File: src/rtl/toy_pack.sv
// Shared widths, CSR addresses, debug vectors and FSM types for the trap-entry path.
package toy_pack;

  localparam int unsigned ADDR_WIDTH = 32;
  localparam int unsigned INST_WIDTH = 32;
  localparam int unsigned REG_WIDTH  = 32;

  localparam logic [11:0] CSR_MSTATUS = 12'h300;
  localparam logic [11:0] CSR_MEPC    = 12'h341;
  localparam logic [11:0] CSR_MCAUSE  = 12'h342;
  localparam logic [11:0] CSR_MTVAL   = 12'h343;
  localparam logic [11:0] CSR_DCSR    = 12'h7B0;
  localparam logic [11:0] CSR_DPC     = 12'h7B1;

  localparam logic [31:0] DM_HALT_ADDR = 32'h0000_0800;
  localparam logic [31:0] DM_EXCP_ADDR = 32'h0000_0808;

  localparam int unsigned MSTATUS_MIE    = 3;
  localparam int unsigned MSTATUS_MPIE   = 7;
  localparam int unsigned MSTATUS_MPP_LO = 11;
  localparam int unsigned MSTATUS_MPP_HI = 12;

  typedef enum logic [3:0] {
    TS_IDLE,
    TS_FLUSH,
    TS_W_EPC,
    TS_W_CAUSE,
    TS_W_TVAL,
    TS_W_STAT,
    TS_W_DPC,
    TS_W_DCSR,
    TS_REDIR
  } trap_seq_state_e;

  typedef enum logic [1:0] {
    REQ_TRAP,
    REQ_TRAP_INDEBUG,
    REQ_DEBUG
  } trap_req_e;

endpackage

File: src/rtl/toy_trap_seq.sv
// Trap/debug entry sequencer: flush, ordered CSR writes over one port, then fetch redirect.
module toy_trap_seq
  import toy_pack::*;
#(
  parameter bit MTVEC_VECTORED = 1'b0
) (
  input  logic                  clk,
  input  logic                  rst_n,
  input  logic                  trap_vld,
  output logic                  trap_rdy,
  input  logic [ADDR_WIDTH-1:0] trap_pc,
  input  logic [5:0]            trap_cause,
  input  logic [INST_WIDTH-1:0] trap_extra_info,
  input  logic                  trap_indebug,
  input  logic                  debug_vld,
  output logic                  debug_rdy,
  input  logic [2:0]            debug_cause,
  input  logic [ADDR_WIDTH-1:0] debug_pc,
  input  logic [REG_WIDTH-1:0]  csr_mtvec,
  input  logic [REG_WIDTH-1:0]  csr_mstatus,
  input  logic [REG_WIDTH-1:0]  csr_dcsr,
  output logic                  csr_wr_en,
  output logic [11:0]           csr_wr_addr,
  output logic [REG_WIDTH-1:0]  csr_wr_data,
  input  logic                  csr_wr_rdy,
  output logic                  flush,
  output logic                  redirect_vld,
  output logic [ADDR_WIDTH-1:0] redirect_pc,
  input  logic                  redirect_rdy,
  output logic                  debug_mode_set,
  output logic                  busy
);

  trap_seq_state_e state_q, state_d;
  trap_req_e       req_q;
  logic [ADDR_WIDTH-1:0] pc_q;
  logic [5:0]            cause_q;
  logic [INST_WIDTH-1:0] info_q;
  logic [2:0]            dcause_q;

  logic accept_dbg, accept_trap;
  logic [ADDR_WIDTH-1:0] trap_target;

  assign accept_dbg  = (state_q == TS_IDLE) && debug_vld;
  assign accept_trap = (state_q == TS_IDLE) && trap_vld && !debug_vld;

  always_ff @(posedge clk) begin
    if (!rst_n) state_q <= TS_IDLE;
    else        state_q <= state_d;
  end

  // dpc shares the pc holding register; only one request kind is ever in flight
  always_ff @(posedge clk) begin
    if (!rst_n) begin
      req_q    <= REQ_TRAP;
      pc_q     <= '0;
      cause_q  <= '0;
      info_q   <= '0;
      dcause_q <= '0;
    end else if (accept_dbg) begin
      req_q    <= REQ_DEBUG;
      pc_q     <= debug_pc;
      dcause_q <= debug_cause;
    end else if (accept_trap) begin
      req_q   <= trap_indebug ? REQ_TRAP_INDEBUG : REQ_TRAP;
      pc_q    <= trap_pc;
      cause_q <= trap_cause;
      info_q  <= trap_extra_info;
    end
  end

  always_comb begin
    state_d = state_q;
    unique case (state_q)
      TS_IDLE:    if (accept_dbg || accept_trap) state_d = TS_FLUSH;
      TS_FLUSH: begin
        unique case (req_q)
          REQ_DEBUG:        state_d = TS_W_DPC;
          REQ_TRAP_INDEBUG: state_d = TS_REDIR;
          default:          state_d = TS_W_EPC;
        endcase
      end
      TS_W_EPC:   if (csr_wr_rdy) state_d = TS_W_CAUSE;
      TS_W_CAUSE: if (csr_wr_rdy) state_d = TS_W_TVAL;
      TS_W_TVAL:  if (csr_wr_rdy) state_d = TS_W_STAT;
      TS_W_STAT:  if (csr_wr_rdy) state_d = TS_REDIR;
      TS_W_DPC:   if (csr_wr_rdy) state_d = TS_W_DCSR;
      TS_W_DCSR:  if (csr_wr_rdy) state_d = TS_REDIR;
      TS_REDIR:   if (redirect_rdy) state_d = TS_IDLE;
      default:    state_d = TS_IDLE;
    endcase
  end

  always_comb begin
    trap_target = {csr_mtvec[31:2], 2'b00};
    if (MTVEC_VECTORED && (csr_mtvec[1:0] == 2'b01))
      trap_target = trap_target + {24'b0, cause_q, 2'b00};
  end

  always_comb begin
    trap_rdy       = 1'b0;
    debug_rdy      = 1'b0;
    flush          = 1'b0;
    csr_wr_en      = 1'b0;
    csr_wr_addr    = '0;
    csr_wr_data    = '0;
    redirect_vld   = 1'b0;
    redirect_pc    = '0;
    debug_mode_set = 1'b0;
    busy           = (state_q != TS_IDLE);
    unique case (state_q)
      TS_IDLE: begin
        debug_rdy = 1'b1;
        trap_rdy  = !debug_vld;
      end
      TS_FLUSH: flush = 1'b1;
      TS_W_EPC: begin
        csr_wr_en   = 1'b1;
        csr_wr_addr = CSR_MEPC;
        csr_wr_data = {pc_q[31:1], 1'b0};
      end
      TS_W_CAUSE: begin
        csr_wr_en   = 1'b1;
        csr_wr_addr = CSR_MCAUSE;
        csr_wr_data = {26'b0, cause_q};
      end
      TS_W_TVAL: begin
        csr_wr_en   = 1'b1;
        csr_wr_addr = CSR_MTVAL;
        csr_wr_data = info_q;
      end
      TS_W_STAT: begin
        csr_wr_en                                   = 1'b1;
        csr_wr_addr                                 = CSR_MSTATUS;
        csr_wr_data                                 = csr_mstatus;
        csr_wr_data[MSTATUS_MPIE]                   = csr_mstatus[MSTATUS_MIE];
        csr_wr_data[MSTATUS_MIE]                    = 1'b0;
        csr_wr_data[MSTATUS_MPP_HI:MSTATUS_MPP_LO]  = 2'b11;
      end
      TS_W_DPC: begin
        csr_wr_en   = 1'b1;
        csr_wr_addr = CSR_DPC;
        csr_wr_data = pc_q;
      end
      TS_W_DCSR: begin
        csr_wr_en        = 1'b1;
        csr_wr_addr      = CSR_DCSR;
        csr_wr_data      = csr_dcsr;
        csr_wr_data[8:6] = dcause_q;
        csr_wr_data[1:0] = 2'b11;
      end
      TS_REDIR: begin
        redirect_vld = 1'b1;
        unique case (req_q)
          REQ_DEBUG:        redirect_pc = DM_HALT_ADDR;
          REQ_TRAP_INDEBUG: redirect_pc = DM_EXCP_ADDR;
          default:          redirect_pc = trap_target;
        endcase
        debug_mode_set = (req_q == REQ_DEBUG) && redirect_rdy;
      end
      default: ;
    endcase
  end

endmodule

File: config.mk
export PLATFORM = ihp-sg13g2
export DESIGN_NAME = toy_trap_seq
export DESIGN_NICKNAME = d
export VERILOG_FILES = /design/src/rtl/toy_pack.sv /design/src/rtl/toy_trap_seq.sv
export SDC_FILE = /design/constraint.sdc
export NUM_CORES = 1
export LEC_CHECK = 0
export ABC_AREA = 1
export BUFFER_PORTS_ARGS = -buffer_cell sg13g2_buf_1
export CAP_MARGIN = 10
export CORE_UTILIZATION = 35
export CTS_CLUSTER_DIAMETER = 50
export DETAILED_ROUTE_END_ITERATION = 10
export SYNTH_ARGS = -nofsm -noshare
export SYNTH_HDL_FRONTEND = slang
export SYNTH_SLANG_ARGS = --single-unit
File: constraint.sdc
create_clock -name clk -period 3.1 [get_ports clk]
set_input_delay 0.465 -clock clk [delete_from_list [all_inputs] [get_ports clk]]
set_output_delay 0.465 -clock clk [all_outputs]
set_load 0.05 [all_outputs]
=== Word level (Yosys, flattened, before mapping) ===
Cells that the tools add are included.

* Bits in registers: 79
* Latch bits: 0
* RAM bits: 0
* Memory bits (read-only): 0
* Bits of input ports: 208
* Output and inout bits: 83
* Word-level logic and storage cells: 64
* Memories: 0

* $add $sub $neg: 0
* $mul: 0
* Divide/modulo/power cells: 0
* $lt $le $gt $ge: 0
* Equal/unequal tests: 17
* Shifts and indexed selects: 0
* Mux-type cells: 24
* Bitwise logic cells: 2
* Reductions and logical operators: 14

{| class="wikitable"
|+ Operators by type and width
! cell !! count
|-
| $pmux W32 S6 || 1
|-
| $mux W32 || 3
|-
| $pmux W11 S6 || 1
|-
| $pmux W32 S2 || 1
|-
| $pmux W4 S8 || 1
|-
| $mux W4 || 7
|-
| $eq A4 B3 Y1 const B || 4
|-
| $ne A2 B2 Y1 const B || 5
|-
| $eq A4 B2 Y1 const B || 2
|-
| $pmux W4 S2 || 1
|-
| $mux W1 || 7
|-
| $reduce_and A7 Y1 || 1
|-
| $reduce_or A6 Y1 || 1
|-
| $eq A4 B1 Y1 const B || 1
|-
| $eq A4 B4 Y1 const B || 1
|-
| $logic_and A1 B1 Y1 || 4
|-
| $logic_not A4 Y1 || 1
|-
| $mux W2 || 2
|-
| $ne A2 B1 Y1 const B || 2
|-
| $reduce_bool A4 Y1 || 1
|-
| $reduce_or A2 Y1 || 2
|-
| $eq A2 B1 Y1 const B || 1
|-
| $eq A2 B2 Y1 const B || 1
|-
| $not A1 Y1 || 2
|-
| other kinds (4) || 4
|}

=== Logic depth before layout (Yosys ltp) ===
Gate-level depths: netlist of run 1.

* Depth in word-level cells: 6
* Depth in mapped cells: 11

=== Worst setup path before layout of run 1 ===
No wires, ideal clock.

* Path kind: reg-to-output
* From: reg state_q[1]
* To: out csr_wr_data[14]
* Arrival: 1141 ps
* Data required time: 2635 ps
* Path slack: 1494 ps
* Stages on the path, launching flop included: 9
* Path through: dfrbpq_1 buf_4 inv_1 nand2_1 nor2_1 buf_2 buf_2 nand2_1 nand4_1

* Cells in the longest elaborated chain, start to end: 2

{| class="wikitable"
|+ Ends and longest elaborated chain
! item !! RTL line !! RTL
|-
| start: declaration || toy_trap_seq.sv:34 || <nowiki>trap_seq_state_e state_q, state_d;</nowiki>
|-
| start signal: assignment || toy_trap_seq.sv:49 || <nowiki>else state_q <= state_d;</nowiki>
|-
| $eq A4 B3 Y1 / $eq A4 B2 Y1 (equally long branches) || toy_trap_seq.sv:111 || <nowiki>unique case (state_q)</nowiki>
|-
| $pmux W32 S6 * || toy_trap_seq.sv:111 ||
|-
| end: declaration || toy_trap_seq.sv:24 || <nowiki>output logic [REG_WIDTH-1:0] csr_wr_data,</nowiki>
|}

Every way passes the cells marked *; elsewhere a longest branch is shown, timed or not.

=== Final worst setup path of run 1 ===
* From: reg state_q[1]
* To: out csr_wr_data[13]

The elaborated chain is that of the path after synthesis.

==> impl.org, run 1 <==
** Clock tree
- Post-CTS repair changed the size of 0 cells.
- CTS Root Cell :: buf_8
- TritonCTS buffer count :: 17
- The H-tree generated during clock tree synthesis spans 4 levels.
- In this run, post-CTS hold repair placed 0 buffers.
- TritonCTS built the clock tree.
- Buffers added to address setup during post-CTS repair amount to 0.
- At the later pin of the worst-skew pair, clock insertion delay measures 0.30 ns.
- Buffer depth of the longest clock path :: 2
- Sinks on Clock Net :: about 80
- After clock tree synthesis, the clock-pin slew on the worst setup and hold paths is 0.03 ns.

** Critical path
- For flop-to-flop paths, the worst setup slack is 1.35 ns.
- The worst register-to-register path has a depth of 12.
- Of all nets on the critical path, the largest fanout is 8.
- CP required :: around 2.6 ns
- The critical path is of the reg2out type.
- Ordered list of cells on the worst path :: inv_1 -> nand2_1 -> nor2_1 -> buf_1 -> buf_1 -> a22oi_1 -> nand3_1 -> buf_1
- Crit end category :: output pin
- Most frequent cell on the critical path :: buf_1
- STA classifies the critical path startpoint as a register.
- Capturing point of the worst reg2reg path :: pc_q[28]$_SDFFE_PN0P_
- In this run the critical register-to-register path is launched from state_q[0]$_SDFFE_PN0P_.
- Data arrival, critical path :: 1.96 ns
- The largest single stage delay on the critical path is 0.33 ns.
- The largest individual stage delay along the critical path comes from the cell nor2_1.

** Timing
- FMAX :: 413 MHz
- The count of endpoints failing hold in the final timing report is 0.
- Clock period minus worst slack :: 2.42 ns
- The max-fanout violation count was 1.
- For the final routed database, the setup TNS stands at 0 ns.
- Slew at the pin closest to its max-slew limit :: 0.492 ns
- Setup violations remaining at the end of the flow were counted as 0.
- Setup Skew :: 0.00582 ns
- The final max-slew violation count is 0.
- In this run the tightest slew margin relative to its limit is roughly four fifths.
- Setup repair after global routing missed its margin :: no
- In the finished design, the share of the clock period the worst path needs comes to 78.2%.

** Route
- Detailed-route wire length per cell :: 24.5 um
- The count of nets left with antenna violations once routing finished came out at 0.
- The detailed router finished its first iteration with 205 violations.
- Count of TritonRoute iterations in the first routing pass :: 4
- The routed layout has 5283 vias.
- DRC violations left :: 0
- Wires add up to ~26 mm.
- After detailed routing, the number of vias per cell comes to 4.96.

** Synth
- Cell types occupying the most area after synthesis :: dfrbpq_1 42%, nand2_1 16%, a21oi_1 4.9%
- Sequential cells were found to cover a little over two fifths of the synthesized design area.
- For this run, the number of Yosys warnings is 1.
- Synthesis produced a little under 700 cells.
- Leading area contributor after synthesis :: dfrbpq_1
- In this run the cell area of the synthesized design comes to 9210 um^2.
- Post-synthesis sequential element count :: between 70 and 80
- Post-synthesis area per instance :: 13.4 um^2
- In this run the biggest area consumer among cell types represents 42.0% of the synthesized area.
- Synth unique cells :: 24

** Global route
- Summed over all layers, the global routing overflow is 0.
- Global routing used 8.93% of the available tracks.
- The number of antenna violations at the first check in global routing is 0.
- Entering global routing, the biggest net connects 17 pins.
- The number of global-route vias before repair came to 5671.
- First-pass GRT wire length :: 39.0 mm

** Layout
- Final std cell area, no fill :: 12300 um^2
- The net count of the finished layout is roughly 1300.
- Post-layout util :: 47.8%
- Layout overhead on the synthesized area :: 33.5%
- The post-route netlist has under 10% of its cells at a drive strength greater than 1.
- The number of antenna diodes in the final layout is 0.

** Outcome
- The final reports fail on max-fanout violations.
- The run finished, with violations left.

** Job
- Count of max-cap constraint violations :: 0

** Placed design
- Post-DP HPWL :: 22.2 mm
- In this run the tool buffered the top-level ports with 275 buffer cells.
- Placer Congestion :: 0.623
- Placed Instance Area :: 11500 um^2

** Hold path
- Min-delay src :: dcause_q[1]$_SDFFE_PN0P_
- Class of the worst hold path :: reg2reg
- For hold timing, the worst endpoint is dcause_q[1]$_SDFFE_PN0P_.
- Worst Hold Path Cells :: 2

** Die
- Die Span Y :: between 150 and 200 um
- Starting density of the core :: a little over a third
- Core area :: 25700 um^2
- The floorplan has between 40 and 50 rows.
- The die covers 38900 um^2.
- Number of well taps :: 0
- Count of pins on the block boundary :: slightly below 300
- In this run the horizontal extent of the chip is 197 um.

** Power and ir drop
- VDD sags by at most about 12 mV.
- Power per standard cell area :: 351 nW/um^2
- Summed over all cells, the static leakage comes to 880 nW.
-- cells in the mapped netlist --
library cell,instances
inv_1,59
nand4_1,7
tiehi,1
a22oi_1,39
nand3_1,14
buf_8,14
nor3_1,3
nand2_1,197
a21oi_1,50
and3_1,28
tielo,1
nor2b_1,33
o21ai_1,49
inv_4,1
buf_1,25
nor2_1,34
nand2b_1,1
dfrbpq_1,79
nor2_2,21
buf_4,5
inv_8,1
nand2_2,12
nor3_2,1
buf_2,13
-- cells by family (layout without fill, tap and decap cells) --
kind of cell | after synthesis | in the layout | synth area share [%]
compound gates | 138 | 138 | 14.4
buf+inv | 118 | 414 | 11.4
flops | 79 | 79 | 42.0
other cells | 2 | 84 | 0.158
simple gates | 351 | 351 | 32.0
-- worst max path at each step --
stage	startpoint	end	cells past startpoint
after floorplan	state_q[1]$_SDFFE_PN0P_	csr_wr_data[14]	8
after global placement	state_q[1]$_SDFFE_PN0P_	csr_wr_data[13]	8
after detailed placement	state_q[1]$_SDFFE_PN0P_	csr_wr_data[17]	8
after CTS	state_q[1]$_SDFFE_PN0P_	csr_wr_data[17]	8
after global routing	state_q[1]$_SDFFE_PN0P_	csr_wr_data[17]	8
final	state_q[1]$_SDFFE_PN0P_	csr_wr_data[13]	8
-- power breakdown --
part           internal, mW  switching (mW)
clock                 0.772           0.333
combinational         0.387            1.01
sequential             1.71          0.0942
total                  2.87            1.44
-- metrics by stage --
step           power (mW)  instances  setup WS (ns)  hold slack (ns)
2_1_floorplan        2.92        770           1.49            0.266
3_3_place_gp         3.22       1048          0.951            0.279
3_5_place_dp         3.24       1048          0.957            0.282
4_1_cts              4.35       1066          0.602            0.287
5_1_grt              4.55       1066          0.423            0.304
6_report             4.31       1066          0.676            0.289
-- flip-flops by register name, summed over array words and instances, names as in the netlist --
name,flops
info_q,32
pc_q,32
cause_q,6
state_q,4
dcause_q,3
req_q,2
-- per-layer routing --
layer   share of wire [%]  wire length (um)  track usage, %  vias up
Metal1                  -                 -               -     2947
Metal2                 48             12600            19.7     2273
Metal3                 51             13200            16.2       63
Metal4                1.2               317               0        0
Metal5                  0                 0               0        -
-- critical path: cells and delay by family (launching register included) --
kind / cells / cell delay [ns]
simple gates: 3 / 0.48
compound gates: 1 / 0.11
flops: 1 / 0.22
buf+inv: 4 / 0.86
-- layout make-up --
cell class                      count  area [um^2]
Clock buffer                       17          749
Clock inverter                      1         5.44
Fill cell                        1632        13400
Inverter                           61          350
Multi-Input combinational cell    489         4270
Sequential cell                    79         3870
Tie cell                           84          610
Timing Repair Buffer              335         2430
-- layout by cell type, fill, tap and decap left out, drive strengths merged, types with 28 or more instances in the layout --
cell type	synthesis	layout
buf	57	352
nand2	209	209
nor2b	33	33
a22oi	39	39
o21ai	49	49
tiehi	1	79
a21oi	50	50
inv	61	62
nor2	55	55
dfrbpq	79	79
and3	28	28
Power figures use the tool's default switching activity.
==> inputs of run 2 (changes only) <==
--- a/config.mk
+++ b/config.mk
@@ -11,6 +11,7 @@
 export CORE_UTILIZATION = 35
 export CTS_CLUSTER_DIAMETER = 50
 export DETAILED_ROUTE_END_ITERATION = 10
+export PLACE_DENSITY = 0.65
 export SYNTH_ARGS = -nofsm -noshare
 export SYNTH_HDL_FRONTEND = slang
 export SYNTH_SLANG_ARGS = --single-unit
==> constraint.sdc (replaced) <==
create_clock -name clk -period 2.1 [get_ports clk]
set_input_delay 0.315 -clock clk [delete_from_list [all_inputs] [get_ports clk]]
set_output_delay 0.315 -clock clk [all_outputs]
set_load 0.05 [all_outputs]
==> impl.org, run 2 (same netlist as run 1, synthesis figures left out) <==
** Critical path
- In this run the worst path has a maximum fanout of 8.
- Critical path buffers and inverters :: 3
- The critical path goes through nand2_1 -> nor2_1 -> buf_2 -> buf_1 -> a22oi_1 -> nand3_1 -> buf_8.
- Crit end category :: output pin
- Cell family with the largest share of critical-path delay :: buffers and inverters
- Data arrival, critical path :: 1.61 ns
- For this run, the slowest stage of the critical path takes 0.25 ns.
- Category of the worst setup path launch point :: register
- CP required :: 1.78 ns
- By startpoint and endpoint, the worst setup path is classified as reg2out.
- The slowest stage of the critical path belongs to the cell dfrbpq_1.

** Timing
- Total count of max-transition violations in the final report :: 0
- For this run, the top clock speed supported by timing is 521 MHz.
- Max-slew headroom :: 86.1%
- Setup violations remaining at the end of the flow were counted as 0.
- Across all hold checks on the routed design, the worst slack comes to 0.174 ns.
- Subtracting the final worst setup slack from the clock period gives 1.92 ns.
- Count of final hold-check violations :: 0
- Dividing the final minimum period by the clock period gives just over 90%.
- Final worst setup slack :: about 0.18 ns
- For the pin with the worst max-slew slack, the measured transition is 0.348 ns.
- Max-fanout violation count :: 1
- Setup Skew :: 0.00648 ns

** Layout
- Total Nets Final :: roughly 1300
- In the final layout, the share of cells above drive strength 1 is roughly 7.8%.
- After routing the design area is roughly 13000 um^2.
- The library cell used most frequently in the layout, excluding fill and tap cells, is buf_1.
- Top Registers :: info_q x32, pc_q x32, cause_q x6
- Summing all multi-input logic gate instances after layout gives 4280 um^2.
- The top cell types in the final layout, fill and taps aside, are 323 x buf_1, 197 x nand2_1, 79 x dfrbpq_1, 79 x tiehi, 59 x inv_1.
- Antenna cell count :: 0
- Post-layout instance count excluding filler cells :: about 1100
- Layout overhead on the synthesized area :: 38.1%
- Register cell area after layout :: between 3000 and 4000 um^2
- Counting the fill cells in the layout gives 1597.

** Route
- DRC violations left :: 0
- After detailed routing, the total wire length is 26.8 mm.
- Detailed-route wire length per cell :: 24.8 um
- For this block, the initial DRC count from the detailed router was 180.
- Via density :: 4.91
- The routed layout has roughly 5300 vias.
- Once detail routing completed, the nets flagged for antenna violations numbered 0.
- The pre-antenna-repair detailed-routing pass consisted of 4 iterations.

** Placed design
- In this run the cell area measured after placement is 11900 um^2.
- Placer Congestion :: 0.626
- Detailed placement ended at an HPWL of 23.0 mm.
- Port buffer count :: 275
- Timing analysis after detailed placement gives a worst setup slack of 0.309 ns.
- Number of placed cells counting well taps :: 1062

** Clock tree
- Sinks on Clock Net :: 79
- The cell sitting at the root of the clock tree is a buf_8.
- Clock Latency Late Sink :: 0.30 ns
- Clock edge transition at the registers on the reported setup and hold paths :: around 0.03 ns
- The clock tree synthesis step divided the H-tree into 4 levels.
- TritonCTS buffer count :: 17
- The longest clock path from root to sink contains 2 buffers.
- TritonCTS built the clock tree.

** Die
- Die Span Y :: about 200 um
- Die width :: 197 um
- Core Rows :: 42
- Number of well taps :: 0
- For this design the top-level I/O count stands at 291.
- Die area :: 38900 um^2
- Core area :: 25700 um^2
- The initial utilization of the core area, before any placement, comes to 35.8%.

** Global route
- GRT Overall Usage :: 9.27%
- For this run the aggregate overflow at the end of global routing stands at 0.
- Maximum number of pins on one net before global-route repair :: 17
- The number of antenna violations at the first check in global routing was 0.
- The number of global-route vias before repair was 5588.
- First-pass GRT wire length :: 40.1 mm

** Outcome
- Violated checks :: max-fanout violations
- The run finished, with violations left.

** Power and ir drop
- Net switching is 33.0% of the power.
- For this design the ratio of total power to cell area is 516 nW/um^2.
- Cell-internal power :: 4.39 mW
- Part of the power in combinational logic :: 34.3%
- The clock network accounts for around a quarter of the total power.
- IR analysis of the VDD net gives a maximum drop of 10.4 mV.
- The analysis attributes to net switching a power of roughly 2.2 mW.
- In this run the static leakage power is 868 nW.
- Sequential share of power :: 40.8%

** Job
- Across the run, the number of max-cap violations was 0.

** Hold path
- The path class of the tightest hold or removal check is in2reg.
[run 2: tightest hold or removal path: stages]
cell	delay [ns]
buf_1	0.05
inv_1	0.03
a21oi_1	0.04
[run 2: area by class of cell]
class / count / area share (%)
multi-input cells: 489 / 33.6
clock inverters: 1 / 0.0428
flip-flops and latches: 79 / 30.4
clock buffers: 17 / 5.89
inverters: 61 / 2.77
repair buffers: 351 / 22.4
tie cells: 84 / 4.80
[run 2: worst paths after layout]
path / startpoint / end / slack [ns] / cells past startpoint
worst min-delay path: trap_indebug / req_q[0]$_SDFFE_PP0P_ / 0.17 / 3
worst max register to register: state_q[2]$_SDFFE_PN0P_ / pc_q[12]$_SDFFE_PN0P_ / 0.54 / 10
worst max-delay path: state_q[1]$_SDFFE_PN0P_ / csr_wr_data[21] / 0.18 / 7
worst min register to register: dcause_q[0]$_SDFFE_PN0P_ / dcause_q[0]$_SDFFE_PN0P_ / 0.29 / 2
[run 2: power by group through the flow]
| stage | Sequential [mW] | Combinational [mW] | Clock [mW] |
|---|---|---|---|
| 2_1_floorplan | 2.63 | 1.67 | 0 |
| 3_3_place_gp | 2.69 | 2.24 | 0 |
| 3_5_place_dp | 2.69 | 2.27 | 0 |
| 4_1_cts | 2.68 | 2.28 | 1.67 |
| 5_1_grt | 2.70 | 2.50 | 1.72 |
| 6_report | 2.67 | 2.25 | 1.63 |
[run 2: stage by stage]
step                      TNS [ns]  total power, mW  utilization [%]
after floorplan                  0             4.31                -
after global placement           0             4.93             46.4
after detailed placement         0             4.96             46.4
after CTS                        0             6.62             49.4
after global routing      -0.00265             6.93             49.5
final                            0             6.56             49.5
[run 2: metal layers]
metal	up-vias	track usage (%)	wire length, um
Metal1	2988	-	-
Metal3	75	16.0	13200
Metal2	2249	21.5	13200
Metal5	-	0	0
Metal4	0	0.0228	455
[run 2: timing repair]
action                                  in CTS  in global routing
gates resized for setup                      1                  4
endpoints found under the setup margin       9                 13
pin swaps                                    0                  1
hold buffers                                 0                  0
setup buffers                                0                  2
==> inputs of run 3 (changes only) <==
--- a/config.mk
+++ b/config.mk
@@ -12,6 +12,7 @@
 export CTS_CLUSTER_DIAMETER = 50
 export DETAILED_ROUTE_END_ITERATION = 10
 export PLACE_DENSITY = 0.65
+export RECOVER_POWER = 100
 export SYNTH_ARGS = -nofsm -noshare
 export SYNTH_HDL_FRONTEND = slang
 export SYNTH_SLANG_ARGS = --single-unit
==> impl.org, run 3 (same netlist as run 1, synthesis figures left out) <==
** Clock tree
- Depth of the CTS H-tree :: 4
- The clock net in this run drives a total of a little under 80 sinks.
- Counting along the longest clock path gives a buffer depth of 2.
- Clock edge transition at the registers on the reported setup and hold paths :: 0.03 ns
- CTS tree :: done
- At the later pin of the worst-skew pair, clock insertion delay measures 0.30 ns.
- TritonCTS buffer count :: 17
- CTS placed an instance of buf_8 at the clock tree root.
- The number of hold buffers added after CTS was 0.

** Hold path
- For hold timing, the worst endpoint is req_q[0]$_SDFFE_PP0P_.
- Worst Hold Path Cells :: 3
- Class of the worst hold path :: in2reg
- Min-delay src :: trap_indebug

** Timing
- Max-fanout violation count :: 1
- Max-slew headroom :: 86.2%
- The final max-slew violation count is 0.
- Across all setup checks in the final design, the least slack found is 0.175 ns.
- Count of final hold-check violations :: 0
- The worst path uses 91.7% of the clock period.
- Setup Skew :: 0.00694 ns
- Setup violations remaining at the end of the flow were counted as 0.
- The smallest clock period supported by the final layout is computed as just under 2 ns.
- Timing would allow up to 519 MHz.
- At the pin with the least slew margin, the transition time is 0.346 ns.

** Layout
- Antenna cell count :: 0
- Commonest non-fill, non-tap cell in the layout :: buf_1
- Top Registers :: info_q x32, pc_q x32, cause_q x6
- The finished layout holds around 1100 standard cells, fillers aside.
- Register cell area after layout :: 3870 um^2
- After filler insertion, the fill cell instance count of the layout stands at around 1600.
- Layout overhead on the synthesized area :: 37.5%
- The top cell types in the final layout, fill and taps aside, are 326 x buf_1, 202 x nand2_1, 79 x dfrbpq_1, 79 x tiehi, 60 x inv_1.
- At the end of the flow, the number of nets in the layout was 1291.
- The multi-input combinational cells in the finished layout cover a total of 4250 um^2.
- With fillers left out, the area of the finished cells amounts to 12700 um^2.
- Share of post-route cells with drive strength above 1 :: 6.84%

** Global route
- The number of global-route vias before repair was 5588.
- The number of antenna violations at the first check in global routing was 0.
- Maximum number of pins on one net before global-route repair :: 17
- Global route total overflow :: 0
- The first global-routing pass estimated 40.1 mm of wire.
- Global routing used 9.27% of the available tracks across all layers.

** Power and ir drop
- Total power for the finished layout comes to 6.52 mW.
- Summed over all cells, the static leakage comes to 869 nW.
- Power per standard cell area :: 516 nW/um^2
- Largest vdd supply drop :: 10.4 mV

** Route
- After detailed routing, the number of remaining DRC violations is 0.
- For this block, the routed nets add up to 26.8 mm of wire.
- Total vias in the final route :: 5310
- Detailed-route wire length per cell :: 24.8 um
- The detailed router finished its first iteration with around 180 violations.
- Final ANT Viol Nets :: 0
- Using the TritonRoute via totals, the vias-per-cell ratio works out to between 4 and 5.
- Count of TritonRoute iterations in the first routing pass :: 4

** Critical path
- Slowest stage cell on the critical path :: dfrbpq_1
- Category of the worst setup path launch point :: register
- Worst reg-to-reg setup slack :: 0.30 ns
- In this design, the largest share of critical-path delay is due to buffers and inverters.
- The endpoint identified for the worst register-to-register timing path is pc_q[18]$_SDFFE_PN0P_.
- Slowest cell delay on critical path :: approximately 0.25 ns
- The worst setup path is captured at an output pin.
- Data arrival, critical path :: around 1.6 ns
- Crit path max fanout :: 8
- The number of cells on the worst reg-to-reg path is 10.
- The signal on the critical path passes through nand2_1 -> nor2_1 -> buf_2 -> buf_1 -> a22oi_1 -> nand3_1 -> buf_8.
- Critical path buffers and inverters :: 3
- Critical path depth in cells :: 7
- The startpoint identified for the worst register-to-register timing path is state_q[2]$_SDFFE_PN0P_.
- The worst setup path is of the reg2out kind.
- CP required :: 1.78 ns

** Die
- In this run the vertical extent of the chip is around 200 um.
- The region available for standard cell placement spans around 26000 um^2.
- In this run the core area contains 42 standard-cell rows.
- During tapcell insertion the tool placed 0 well taps.
- In this run the horizontal extent of the chip is roughly 200 um.
- Die area :: 38900 um^2
- Count of pins on the block boundary :: 291
- Starting density of the core :: a little over a third

** Outcome
- The final reports fail on max-fanout violations.
- The run finished, with violations left.

** Placed design
- Worst slack at placement :: 0.309 ns
- Post-DP HPWL :: about 23 mm
- Number of placed cells counting well taps :: 1062
- The placed instances occupy a cell area of 11900 um^2.
- Port buffer count :: about 280
- Placer Congestion :: 0.626

** Job
- Across the run, the number of max-cap violations was 0.
[run 3: cell count changes in the layout (fill, tap and decap cells not counted), moves of 2 or more]
cell and change:
nand2_1 +5, nand2_2 -5, buf_1 +3, buf_2 -2
[run 3: worst max path at each step]
stage | startpoint | end | slack [ns]
after floorplan | state_q[1]$_SDFFE_PN0P_ | csr_wr_data[14] | 0.64
final | state_q[1]$_SDFFE_PN0P_ | csr_wr_data[21] | 0.17
after CTS | state_q[1]$_SDFFE_PN0P_ | csr_wr_data[19] | 0.06
after global routing | state_q[3]$_SDFFE_PN0P_ | csr_wr_data[7] | -0.002
after detailed placement | state_q[3]$_SDFFE_PN0P_ | csr_wr_data[20] | 0.31
after global placement | state_q[3]$_SDFFE_PN0P_ | csr_wr_data[19] | 0.30
[run 3: power by group]
part	internal, mW	switching (mW)	total [mW]
clock network	1.14	0.494	1.63
registers	2.53	0.143	2.67
logic	0.704	1.51	2.22
[run 3: layer usage]
metal   vias up  wire length (um)  global-route usage (%)
Metal1     2989                 -                       -
Metal2     2249             13200                    21.5
Metal3       72             13200                    16.0
Metal4        0               436                  0.0228
Metal5        -                 0                       0
[run 3: final cells by class]
type | count | area share [%]
multi-input combinational | 489 | 33.6
sequential | 79 | 30.6
tie | 84 | 4.82
timing repair buffer | 351 | 22.4
inverter | 61 | 2.68
clock inverter | 1 | 0.0430
clock buffer | 17 | 5.92
[run 3: stage by stage]
step / TNS (ns) / hold WS, ns / utilization (%)
after floorplan: 0 / 0.266 / -
after global placement: 0 / 0.277 / 46.4
after detailed placement: 0 / 0.289 / 46.4
after CTS: 0 / 0.153 / 49.4
after global routing: -0.00261 / 0.146 / 49.3
final: 0 / 0.175 / 49.3
[run 3: repair_timing]
action | in CTS | in global routing
setup buffers | 0 | 2
setup endpoints to repair | 9 | 13
cloned | 0 | 0
pin swaps | 0 | 1
gates resized for setup | 1 | 4
[run 3: worst min-delay path: stages]
cell	delay, ns
buf_1	0.05
inv_1	0.03
a21oi_1	0.04
